$ cat src/rtl/pipe_pkg.sv
// Shared definitions for the inter-stage pipeline registers: occupancy state,
// default payload width and the payload field layout used by every stage.
package pipe_pkg;

  typedef enum logic [1:0] {
    ST_EMPTY = 2'd0,
    ST_ONE   = 2'd1,
    ST_FULL  = 2'd2
  } pipe_state_e;

  localparam int PIPE_PAYLOAD_W = 101;

  // Payload layout, MSB to LSB: PC | instr | WB addr | WB value
  localparam int PIPE_WBV_LSB   = 0;
  localparam int PIPE_WBV_W     = 32;
  localparam int PIPE_WBA_LSB   = PIPE_WBV_LSB + PIPE_WBV_W;
  localparam int PIPE_WBA_W     = 5;
  localparam int PIPE_INSTR_LSB = PIPE_WBA_LSB + PIPE_WBA_W;
  localparam int PIPE_INSTR_W   = 32;
  localparam int PIPE_PC_LSB    = PIPE_INSTR_LSB + PIPE_INSTR_W;
  localparam int PIPE_PC_W      = 32;

  function automatic logic [PIPE_PAYLOAD_W-1:0] pipe_pack(
    input logic [PIPE_PC_W-1:0]    pc,
    input logic [PIPE_INSTR_W-1:0] instr,
    input logic [PIPE_WBA_W-1:0]   wb_addr,
    input logic [PIPE_WBV_W-1:0]   wb_val
  );
    logic [PIPE_PAYLOAD_W-1:0] p;
    p = '0;
    p[PIPE_PC_LSB    +: PIPE_PC_W]    = pc;
    p[PIPE_INSTR_LSB +: PIPE_INSTR_W] = instr;
    p[PIPE_WBA_LSB   +: PIPE_WBA_W]   = wb_addr;
    p[PIPE_WBV_LSB   +: PIPE_WBV_W]   = wb_val;
    return p;
  endfunction

endpackage

$ cat src/rtl/pipe_slot.sv
// One payload register plus valid bit. Clear (or reset) loads BUBBLE and
// drops valid; load captures new data; otherwise the slot holds.
module pipe_slot
  import pipe_pkg::*;
#(
  parameter int              W      = PIPE_PAYLOAD_W,
  parameter logic [W-1:0]    BUBBLE = '0
) (
  input  logic         clk,
  input  logic         reset,
  input  logic         i_load,
  input  logic         i_clear,
  input  logic [W-1:0] i_data,
  output logic [W-1:0] o_data,
  output logic         o_valid
);

  logic [W-1:0] r_data;
  logic         r_valid;

  // Clear has priority over load so a flush always squashes the slot
  always_ff @(posedge clk) begin
    if (reset || i_clear) begin
      r_data  <= BUBBLE;
      r_valid <= 1'b0;
    end else if (i_load) begin
      r_data  <= i_data;
      r_valid <= 1'b1;
    end
  end

  assign o_data  = r_data;
  assign o_valid = r_valid;

endmodule

$ cat src/rtl/pipe_skid_stage.sv
// Pipeline stage register with valid/ready handshake and a two-entry skid
// buffer. The main slot always drives the outputs; the skid slot absorbs the
// one extra beat that can arrive after downstream stalls, since in_ready is
// registered and reacts a cycle late.
//
//   state    | meaning
//   ST_EMPTY | no entry held, outputs show BUBBLE
//   ST_ONE   | main slot valid, skid empty
//   ST_FULL  | main and skid valid, upstream stalled
module pipe_skid_stage
  import pipe_pkg::*;
#(
  parameter int                    PAYLOAD_W = PIPE_PAYLOAD_W,
  parameter logic [PAYLOAD_W-1:0]  BUBBLE    = '0
) (
  input  logic                 clk,
  input  logic                 reset,
  input  logic                 flush,
  input  logic                 in_valid,
  output logic                 in_ready,
  input  logic [PAYLOAD_W-1:0] in_data,
  output logic                 out_valid,
  input  logic                 out_ready,
  output logic [PAYLOAD_W-1:0] out_data,
  output logic [1:0]           count
);

  pipe_state_e r_state;
  pipe_state_e w_state_nxt;
  logic        r_in_ready;

  logic                 w_push;
  logic                 w_pop;
  logic                 w_main_load;
  logic                 w_main_clear;
  logic                 w_main_sel_skid;
  logic                 w_skid_load;
  logic                 w_skid_clear;
  logic [PAYLOAD_W-1:0] w_main_din;
  logic [PAYLOAD_W-1:0] w_main_data;
  logic [PAYLOAD_W-1:0] w_skid_data;
  logic                 w_main_valid;
  logic                 w_skid_valid;

  assign w_push = in_valid & r_in_ready;
  assign w_pop  = w_main_valid & out_ready;

  // State and in_ready registers; in_ready looks at the next state so it
  // drops in the first FULL cycle and rises in the first cycle after leaving
  always_ff @(posedge clk) begin
    if (reset) begin
      r_state    <= ST_EMPTY;
      r_in_ready <= 1'b1;
    end else begin
      r_state    <= w_state_nxt;
      r_in_ready <= (w_state_nxt != ST_FULL);
    end
  end

  // Next-state decode from push/pop; flush squashes everything
  always_comb begin
    w_state_nxt = r_state;
    if (flush) begin
      w_state_nxt = ST_EMPTY;
    end else begin
      unique case (r_state)
        ST_EMPTY: if (w_push) w_state_nxt = ST_ONE;
        ST_ONE: begin
          if (w_push && !w_pop)      w_state_nxt = ST_FULL;
          else if (!w_push && w_pop) w_state_nxt = ST_EMPTY;
        end
        ST_FULL:  if (w_pop) w_state_nxt = ST_ONE;
        default:  w_state_nxt = ST_EMPTY;
      endcase
    end
  end

  // Slot controls: where main reloads from and when each slot clears
  always_comb begin
    w_main_load     = 1'b0;
    w_main_clear    = 1'b0;
    w_main_sel_skid = 1'b0;
    w_skid_load     = 1'b0;
    w_skid_clear    = 1'b0;
    if (flush) begin
      w_main_clear = 1'b1;
      w_skid_clear = 1'b1;
    end else begin
      unique case (r_state)
        ST_EMPTY: w_main_load = w_push;
        ST_ONE: begin
          if (w_push && w_pop)       w_main_load  = 1'b1;
          else if (w_push)           w_skid_load  = 1'b1;
          else if (w_pop)            w_main_clear = 1'b1;
        end
        ST_FULL: begin
          if (w_pop) begin
            w_main_load     = 1'b1;
            w_main_sel_skid = 1'b1;
            w_skid_clear    = 1'b1;
          end
        end
        default: begin
          w_main_clear = 1'b1;
          w_skid_clear = 1'b1;
        end
      endcase
    end
  end

  assign w_main_din = w_main_sel_skid ? w_skid_data : in_data;

  pipe_slot #(.W(PAYLOAD_W), .BUBBLE(BUBBLE)) u_main (
    .clk     (clk),
    .reset   (reset),
    .i_load  (w_main_load),
    .i_clear (w_main_clear),
    .i_data  (w_main_din),
    .o_data  (w_main_data),
    .o_valid (w_main_valid)
  );

  pipe_slot #(.W(PAYLOAD_W), .BUBBLE(BUBBLE)) u_skid (
    .clk     (clk),
    .reset   (reset),
    .i_load  (w_skid_load),
    .i_clear (w_skid_clear),
    .i_data  (in_data),
    .o_data  (w_skid_data),
    .o_valid (w_skid_valid)
  );

  assign in_ready  = r_in_ready;
  assign out_valid = w_main_valid;
  assign out_data  = w_main_data;
  assign count     = {1'b0, w_main_valid} + {1'b0, w_skid_valid};

endmodule
$ cat config.mk
export PLATFORM = asap7
export DESIGN_NAME = pipe_skid_stage
export DESIGN_NICKNAME = d
export VERILOG_FILES = /design/src/rtl/pipe_pkg.sv /design/src/rtl/pipe_slot.sv /design/src/rtl/pipe_skid_stage.sv
export SDC_FILE = /design/constraint.sdc
export NUM_CORES = 1
export LEC_CHECK = 0
export ABC_AREA = 1
export BUFFER_PORTS_ARGS = -buffer_cell BUFx3_ASAP7_75t_R
export CORE_ASPECT_RATIO = 0.7
export CORE_UTILIZATION = 30
export CORNER = BC
export CTS_CLUSTER_SIZE = 8
export DETAILED_ROUTE_END_ITERATION = 8
export MAX_ROUTING_LAYER = M5
export REMOVE_ABC_BUFFERS = 1
export SETUP_SLACK_MARGIN = 30.0
export SLEW_MARGIN = 5
export SYNTH_ARGS = -nofsm -noshare
export SYNTH_HDL_FRONTEND = slang
export SYNTH_HIERARCHICAL = 1
export SYNTH_MINIMUM_KEEP_SIZE = 0
export SYNTH_SLANG_ARGS = --single-unit
$ cat constraint.sdc
# times in ps, capacitances in fF
create_clock -name clk -period 280 [get_ports clk]
set_input_delay 14 -clock clk [delete_from_list [all_inputs] [get_ports clk]]
set_output_delay 14 -clock clk [all_outputs]
set_load 0.5 [all_outputs]
==> flow_summary.toml, run 1 <==
[worst_setup_path]
cp_cell_sequence = "INVx2 > AND2x2 > NOR2x1 > AND4x2 > BUFx10 > BUFx12f > NAND2x1 > BUFx2 > AOI21x1 > BUFx2"
critical_path_required_ps = 341
start_kind = "flop"
cp_slowest_stage_delay_ps = 42
r2r_start = "u_main/o_valid"
cp.arrival_ps = 303
path_class = "flop to flop"
r2r_slack_ps = 38
reg2reg_to = "u_skid/o_data[72]"
slowest_stage = "DFFHQNx1"
end_kind = "flop"
crit_path_frequent_cell = "BUFx2"
path_max_fanout = 25
r2r_cells = 10

[logic_synthesis]
ys_types = 20
synthTopCellsByArea = "DFFHQNx1 (33%), NAND2x1 (26%), NAND2x2 (14%)"
synth.top_cell.area_share_pct = 33.0
syn_area_um2 = 183
ys_warn_count = 34
postSynthCellCount = 1455
yosysTopAreaCell = "DFFHQNx1"
ys_ff_latch = 207
seq_area_frac_synth_pct = 33.0
synth_area_per_cell_um2 = 0.126

[cells_and_area]
utilization_pct = 40.7
seq_area_um2 = 60.4
final_cell_mix = "NAND2x1 (546), BUFx2 (491), BUFx3 (254)"
multi_input_area_um2 = 99.0
syn2layout_area_growth_pct = 34.3
stdcell_area_um2 = 246
layout_commonest_cell = "NAND2x1"
fin_nets = 2276
antenna_cells = 0
drive_gt1_share_pct = 45.8
nFillCells = 2907

[sta]
hold_viol = 0
finClkSkew_ps = 11.0
relSlewSlack_pct = 64.1
finalSetupTns_ps = 0
final.min_clock_period_ps = 242
rsz0062_at_grt = "false"
setup_viol_count_final = 0
period_share_pct = 86.5
worst_pin_slew_ps = 115
fin_hold_ws_ps = 2.88
worst_slack_ps = 37.9
max_freq_ghz = 4.13
drv_slew = 0

[power]
power.internal_mw = 2.29
p_comb_share_pct = 15.2
seqPwrFrac_pct = 38.0
power.switching_mw = 0.742
p_sw_share_pct = 24.5
power.leakage_nw = 177
powerDensity_nw_per_um2 = 12300
power_frac_clock_pct = 46.8
peakVddDrop_mv = 5.93

[clock_tree]
clk_latency_ps = 77
cts_setup_buffers = 0
cts_tree = "done"
cts_buffers = 29
cts-root-buf = "BUFx8"
cts_max_path_buffers = 3
cts_sinks = 207
clk_transition_reported_paths_ps = 8
htree_levels = 1

[placed_design]
pre_cts_ws_ps = 37.7
dpl.hpwl_um = 2810
port_buffers = 210
gp_congestion = 0.561
place_area_um2 = 201

[detailed_routing]
first_iter_violations = 134
wl_m3_um = 1900
first_pass_iters = 4
vias_per_cell = 5.70
avgRoutedWirePerCell_um = 1.73
wl_m2_um = 1800
drc = 0
wl_um = 4080
antenna_left = 0
route.m4.wl_um = 233
num_vias = 13500

[global_route]
grt_max_degree = 29
grt_pass1_vias = 13100
grt_pass1_wl_um = 6470
grtUsageTotal_pct = 8.97
globalRouteOverflowTotal = 0

[die]
coreArea_um2 = 605
die_x_um = 31.5
die_h_um = 22.7
die-area_um2 = 715
rows = 76
ios = 211
start_util_pct = 30.3

[outcome]
status = "completed"

[hold_path]
hold_path.startpoint = "in_data[24]"
hold_end = "u_skid/o_data[24]"
worstHoldPathType = "input port to flop"
holdPathStages = 7

[flow_run]
cap_violations = 0
==> layer usage <==
metal  part of all wire [%]  GRT usage (%)
M7                        0              -
M3                       46           13.5
M6                        0              -
M5                      3.7           1.40
M2                       44           16.9
M4                      5.7           1.72
==> registers in the layout, indices dropped and copies added, names as in the netlist <==
signal	flops
u_skid/o_valid	1
in_ready	1
u_skid/o_data	101
u_main/o_data	101
u_main/o_valid	1
r_state	2
==> worst max path at each step <==
stage / from / to / cells past startpoint
3_3_place_gp: u_main/o_valid / u_main/o_data[80] / 10
4_1_cts: u_main/o_valid / u_skid/o_data[71] / 9
3_5_place_dp: u_main/o_valid / u_main/o_data[20] / 10
2_1_floorplan: u_main/o_valid / u_skid/o_data[0] / 7
6_report: u_main/o_valid / u_skid/o_data[72] / 10
5_1_grt: u_main/o_valid / u_skid/o_data[72] / 10
==> stage by stage <==
| stage | std cells | total power, mW |
|---|---|---|
| floorplan | 1367 | 1.42 |
| global placement | 1839 | 1.52 |
| detailed placement | 1839 | 1.52 |
| CTS | 2246 | 3.02 |
| global route | 2361 | 3.12 |
| finish | 2361 | 3.03 |
==> cells by family (layout without fill, tap and decap cells) <==
logic type	after synthesis	after routing	share of synthesized area (%)
AO/OA/AOI/OAI	210	210	13.4
XOR/XNOR	1	1	0.0876
buffers and inverters	306	1021	13.0
flip-flops	207	207	33.0
AND/OR/NAND/NOR	731	731	40.6
==> final cells by class <==
cell class	instances	area share [%]
clock buffers	30	3.63
inverters	218	3.95
well taps	191	2.26
flip-flops and latches	207	24.5
multi-input cells	942	40.2
repair buffers	772	25.3
clock inverters	1	0.0593
==> timing repair <==
item	in CTS	in global routing
hold endpoints to repair	206	124
hold buffers	376	114
gates resized for setup	0	14
setup endpoints to repair	0	83
==> synthesized netlist by cell type (all sizes together) <==
master and n:
BUF 88, NAND3 1, DFFHQN 207, AND4 1, AND2 2, INV 218, AO21 1, OAI21 2
XOR2 1, AOI21 207, NOR2 6, NAND2 721
==> power groups by stage <==
stage	Sequential [mW]	Combinational [mW]	Clock, mW
2_1_floorplan	1.18	0.241	0
3_3_place_gp	1.18	0.341	0
5_1_grt	1.15	0.483	1.49
6_report	1.15	0.460	1.42
4_1_cts	1.15	0.427	1.44
3_5_place_dp	1.18	0.343	0
==> critical path: cells and delay by family (launching register included) <==
family	cells	cell delay, ps
buf+inv	5	88
compound gates	1	8
flops	1	42
simple gates	4	76
Power figures use the tool's default switching activity.
==> inputs of run 2 (changes only) <==
clock period = 260 ps   (was 280 ps; I/O delays follow)
==> run 2 against run 1 <==
Count of clock-buffer cells in the layout did not move; via count down 0.54%; register-to-register slack worse by 3 ps; non-clock buffer count decreased by 9; sequential share of layout area up 0.063 points; core utilization decreased by 0.10 points; sequential power rose by 8%; worst setup slack got worse by 3.2 ps; highest routed layer unchanged.
==> flow_summary.toml, run 2 (same netlist as run 1, synthesis figures left out) <==
[detailed_routing]
wl_m3_um = 1860
first_pass_iters = 4
drc = 0
route.m4.wl_um = 234
num_vias = 13400
avgRoutedWirePerCell_um = 1.73
antenna_left = 0
routed.top_layer = "M5"
vias_per_cell = 5.69
first_iter_violations = 167
wl_m2_um = 1810
wl_um = 4060

[sta]
period_share_pct = 86.7
drv_slew = 0
fin_hold_ws_ps = 3.44
finalSetupTns_ps = 0
worst_pin_slew_ps = 90.2
relSlewSlack_pct = 71.8
finClkSkew_ps = 8.65
hold_viol = 0
rsz0062_at_grt = "true"
final.min_clock_period_ps = 225
setup_viol_count_final = 0
max_freq_ghz = 4.44

[worst_setup_path]
critical_path_required_ps = 320
r2r_start = "u_main/o_valid"
r2r_slack_ps = 35
r2r_cells = 8
cp-startpoint = "u_main/o_valid"
start_kind = "flop"
reg2reg_to = "u_skid/o_data[12]"
cp_slowest_stage_delay_ps = 42
slowest_stage = "DFFHQNx1"
cp.arrival_ps = 285
path_max_fanout = 17
path_class = "flop to flop"
end_kind = "flop"
cp_cell_sequence = "INVx2 > AND2x2 > NOR2x1 > AND4x2 > BUFx6f > BUFx4 > NAND2x1 > AOI21x1"

[hold_path]
hold_path.startpoint = "in_data[21]"
hold_end = "u_skid/o_data[21]"
holdPathStages = 7
worstHoldPathType = "input port to flop"

[global_route]
grt_pass1_wl_um = 6450
grtUsageTotal_pct = 8.94
grt_pass1_vias = 12900
grt_max_degree = 25
globalRouteOverflowTotal = 0

[power]
power.leakage_nw = 174
p_comb_share_pct = 15.8
p_sw_share_pct = 24.2
powerDensity_nw_per_um2 = 13300
power.internal_mw = 2.47
peakVddDrop_mv = 6.54
seqPwrFrac_pct = 38.1
power_frac_clock_pct = 46.2
power.switching_mw = 0.788

[die]
die-area_um2 = 715
coreArea_um2 = 605
start_util_pct = 30.3
die_h_um = 22.7
die_x_um = 31.5
rows = 76
ios = 211

[clock_tree]
cts_max_path_buffers = 3
cts_tree = "done"
cts-root-buf = "BUFx8"
cts_buffers = 29
clk_latency_ps = 74
cts_sinks = 207
htree_levels = 1
clk_transition_reported_paths_ps = 8

[placed_design]
place_inst = 1847
gp_congestion = 0.569
place_area_um2 = 201
dpl.hpwl_um = 2830
port_buffers = 210

[cells_and_area]
syn2layout_area_growth_pct = 34.0
layout_commonest_cell = "NAND2x1"
fin_nets = 2267
utilization_pct = 40.6
stdcell_area_um2 = 245
final_cell_mix = "NAND2x1 (546), BUFx2 (471), BUFx3 (264)"
drive_gt1_share_pct = 45.6
antenna_cells = 0
final_cells = 2351

[outcome]
status = "completed"

[flow_run]
cap_violations = 0
[run 2: through the flow]
stage | setup WS [ps] | total power [mW]
5_1_grt | 28.1 | 3.35
3_3_place_gp | 33.3 | 1.64
2_1_floorplan | -562 | 1.53
3_5_place_dp | 30.2 | 1.64
4_1_cts | 33.3 | 3.26
6_report | 34.7 | 3.26
[run 2: worst max path at each step]
stage                                    to  slack [ps]  depth (start not counted)
after floorplan            u_skid/o_data[0]        -562                          7
after global placement    u_skid/o_data[76]          33                          8
after detailed placement  u_main/o_data[32]          30                          9
after CTS                 u_main/o_data[26]          33                         10
after global routing      u_skid/o_data[12]          28                          8
final                     u_skid/o_data[12]          35                          8
[run 2: cell type report]
class | count | area, µm²
Timing Repair Buffer | 763 | 61.8
Fill cell | 2837 | 360
Sequential cell | 207 | 60.4
Tap cell | 191 | 5.57
Clock buffer | 30 | 8.94
Inverter | 218 | 9.72
Multi-Input combinational cell | 942 | 99.0
[run 2: repair_timing]
item	4_1_cts	5_1_grt
gates cloned	0	1
endpoints found under the hold margin	206	94
hold buffers	378	92
resized for setup	0	11
setup buffers	2	1
pin swaps	1	0
endpoints found under the setup margin	3	77
[run 2: routing by layer]
layer / vias to the layer above / global-route usage, %
M7: - / -
M6: 0 / -
M5: 0 / 1.45
M4: 157 / 1.75
M3: 485 / 13.2
M2: 7060 / 17.0
M1: 5681 / -
[run 2: critical path: cells and delay by family (launching register included)]
kind                   cells  cell delay (ps)
AOI/OAI and AO/OA          1                8
buffers and inverters      3               73
DFF                        1               42
and+or+nand+nor            4               77
[run 2: power groups by stage]
| stage | Clock [mW] | Combinational, mW | Sequential, mW |
|---|---|---|---|
| after CTS | 1.53 | 0.483 | 1.24 |
| after global routing | 1.57 | 0.539 | 1.24 |
| after global placement | 0 | 0.369 | 1.27 |
| final | 1.50 | 0.513 | 1.24 |
| after floorplan | 0 | 0.259 | 1.27 |
| after detailed placement | 0 | 0.370 | 1.27 |
==> inputs of run 3 (changes only) <==
ABC_AREA = 0   (was 1)
CORE_MARGIN = 2   (was unset)
==> run 3 against run 2 <==
Worst setup slack got worse by 2.1 ps; design area shrank 13%; critical endpoint is now u_skid/o_data[56]; count of clock-buffer cells in the layout unchanged; register-to-register slack worse by 2 ps; non-clock buffer count shrank 140; die area grew 2.6%; total power down 3.4%; worst hold slack lost 0.44 ps.
==> flow_summary.toml, run 3 <==
[worst_setup_path]
path_class = "flop to flop"
critical_path_required_ps = 319
path_max_fanout = 28
reg2reg_to = "u_skid/o_data[56]"
start_kind = "flop"
cp.arrival_ps = 287
r2r_start = "r_state[1]"
end_kind = "flop"
r2r_slack_ps = 33
r2r_cells = 7

[logic_synthesis]
ys_types = 23
synthTopCellsByArea = "DFFHQNx1 (38%), AND2x2 (16%), OA21x2 (13%)"
synth.most_common_cell = "AND2x2"
async_reset_ff_share_pct = 0
synthFlopType = "DFFHQNx1"
ys_ff_latch = 207
postSynthCellCount = 1344
yosysTopAreaCell = "DFFHQNx1"
synth.top_cell.area_share_pct = 38.0
syn_area_um2 = 159
synthTopCellsByCount = "AND2x2 (286), INVx1 (209), DFFHQNx1 (207)"
seq_area_frac_synth_pct = 38.0
synth_area_per_cell_um2 = 0.118
ys_warn_count = 34

[placed_design]
dpl.hpwl_um = 2610
pre_cts_ws_ps = 25.0
place_inst = 1696
gp_congestion = 0.563
port_buffers = 210

[hold_path]
worstHoldPathType = "input port to flop"
hold_end = "u_skid/o_data[96]"
holdPathStages = 6
hold_path.startpoint = "in_data[96]"

[detailed_routing]
drc = 0
avgRoutedWirePerCell_um = 1.84
wl_um = 3830
num_vias = 11900
antenna_left = 0
first_iter_violations = 157
first_pass_iters = 3
vias_per_cell = 5.71

[clock_tree]
cts_tree = "done"
cts_max_path_buffers = 3
clk_latency_ps = 73
htree_levels = 1
cts-root-buf = "BUFx8"
cts_buffers = 29
clk_transition_reported_paths_ps = 8
cts_sinks = 207

[die]
start_util_pct = 30.7
ios = 211
rows = 70
die_h_um = 23.3
die-area_um2 = 733
die_x_um = 31.5
coreArea_um2 = 518

[global_route]
grt.busiest_layer = "M2"
globalRouteOverflowTotal = 0
m3_usage_pct = 11.8
grt_pass1_wl_um = 5970
grtUsageTotal_pct = 8.00
grt_pass1_vias = 12000
grtUsagem2_pct = 14.1
m4_usage_pct = 2.19
grt_max_degree = 36

[cells_and_area]
antenna_cells = 0
seq_area_um2 = 60.4
fin_nets = 2017
final_cells = 2086
utilization_pct = 41.3
nFillCells = 2523
multi_input_area_um2 = 79.7
final_cell_mix = "BUFx2 (354), AND2x2 (283), BUFx3 (251)"
syn2layout_area_growth_pct = 34.5
drive_gt1_share_pct = 66.5
layout_commonest_cell = "BUFx2"

[sta]
worst_slack_ps = 32.5
drv_slew = 0
finClkSkew_ps = 7.88
hold_viol = 0
period_share_pct = 87.5
worst_pin_slew_ps = 101
max_freq_ghz = 4.40
setup_viol_count_final = 0
rsz0062_at_grt = "true"
relSlewSlack_pct = 68.3
finalSetupTns_ps = 0
final.min_clock_period_ps = 227

[power]
total_power_mw = 3.15
powerDensity_nw_per_um2 = 14700
power.leakage_nw = 151
peakVddDrop_mv = 7.19

[outcome]
status = "completed"

[flow_run]
cap_violations = 0
run 3: cell count changes after synthesis, moves of 12 or more:
| cell | before | now |
|---|---|---|
| AND2x4 | 0 | 21 |
| BUFx3 | 35 | 3 |
| AND2x2 | 2 | 286 |
| AOI21x1 | 207 | 1 |
| NAND2x1 | 546 | 3 |
| BUFx4f | 2 | 14 |
| NOR2x1 | 4 | 206 |
| BUFx12f | 36 | 0 |
| AO21x1 | 1 | 15 |
| BUFx6f | 4 | 44 |
| AO21x2 | 0 | 90 |
| NAND2x2 | 175 | 1 |
| BUFx2 | 11 | 28 |
| OA21x2 | 0 | 204 |
run 3: repair_timing:
item,in CTS,in global routing
setup buffers,4,1
pin swaps,0,2
cloned,0,2
hold buffers,347,6
resized for setup,1,10
endpoints found under the hold margin,207,7
setup endpoints to repair,19,120
run 3: worst max-delay path by stage:
stage | start | to | slack (ps)
final | r_state[1] | u_skid/o_data[56] | 33
after global routing | r_state[1] | u_skid/o_data[67] | 27
after CTS | r_state[1] | u_skid/o_data[89] | 29
after detailed placement | r_state[1] | u_skid/o_data[98] | 25
after global placement | u_main/o_valid | u_main/o_data[98] | 27
after floorplan | r_state[1] | u_skid/o_data[0] | -410
run 3: critical path, cell delays in order (launching register included):
cell and delay, ps:
DFFHQNx2 46, INVx2 13, OR3x1 27, OR4x1 40, INVx4 17, BUFx10 24, AND2x2 19, OA21x2 15
run 3: per-stage QoR:
| step | hold WS (ps) | area, µm² |
|---|---|---|
| 5_1_grt | 1.17 | 214 |
| 2_1_floorplan | 19.5 | 149 |
| 3_5_place_dp | 38.8 | 178 |
| 3_3_place_gp | 38.0 | 178 |
| 4_1_cts | -6.56 | 213 |
| 6_report | 2.99 | 214 |
run 3: cell type report:
class / count / share of cell area (%)
sequential: 207 / 28.2
timing repair inverter: 1 / 0.0273
multi-input combinational: 839 / 37.2
timing repair buffer: 623 / 23.6
tap: 176 / 2.40
inverter: 210 / 4.33
clock buffer: 30 / 4.18
run 3: report_power, final:
| part | switching (mW) | total (mW) | internal [mW] |
|---|---|---|---|
| sequential | 0.0134 | 1.25 | 1.24 |
| combinational | 0.155 | 0.400 | 0.245 |
| clock | 0.523 | 1.50 | 0.974 |
run 3: cell families after synthesis:
group | after synthesis | share of synthesized area, %
AO/OA/AOI/OAI | 312 | 19.9
AND/OR/NAND/NOR | 525 | 29.7
flip-flops | 207 | 38.0
XOR/XNOR | 1 | 0.101
buffers and inverters | 299 | 12.3
run 3: metal layers:
metal  share of wire [%]  wire length [µm]
M2                    43              1670
M3                    43              1670
M4                   7.4               284
M5                   5.5               212
M6                     0                 0
M7                     0                 0
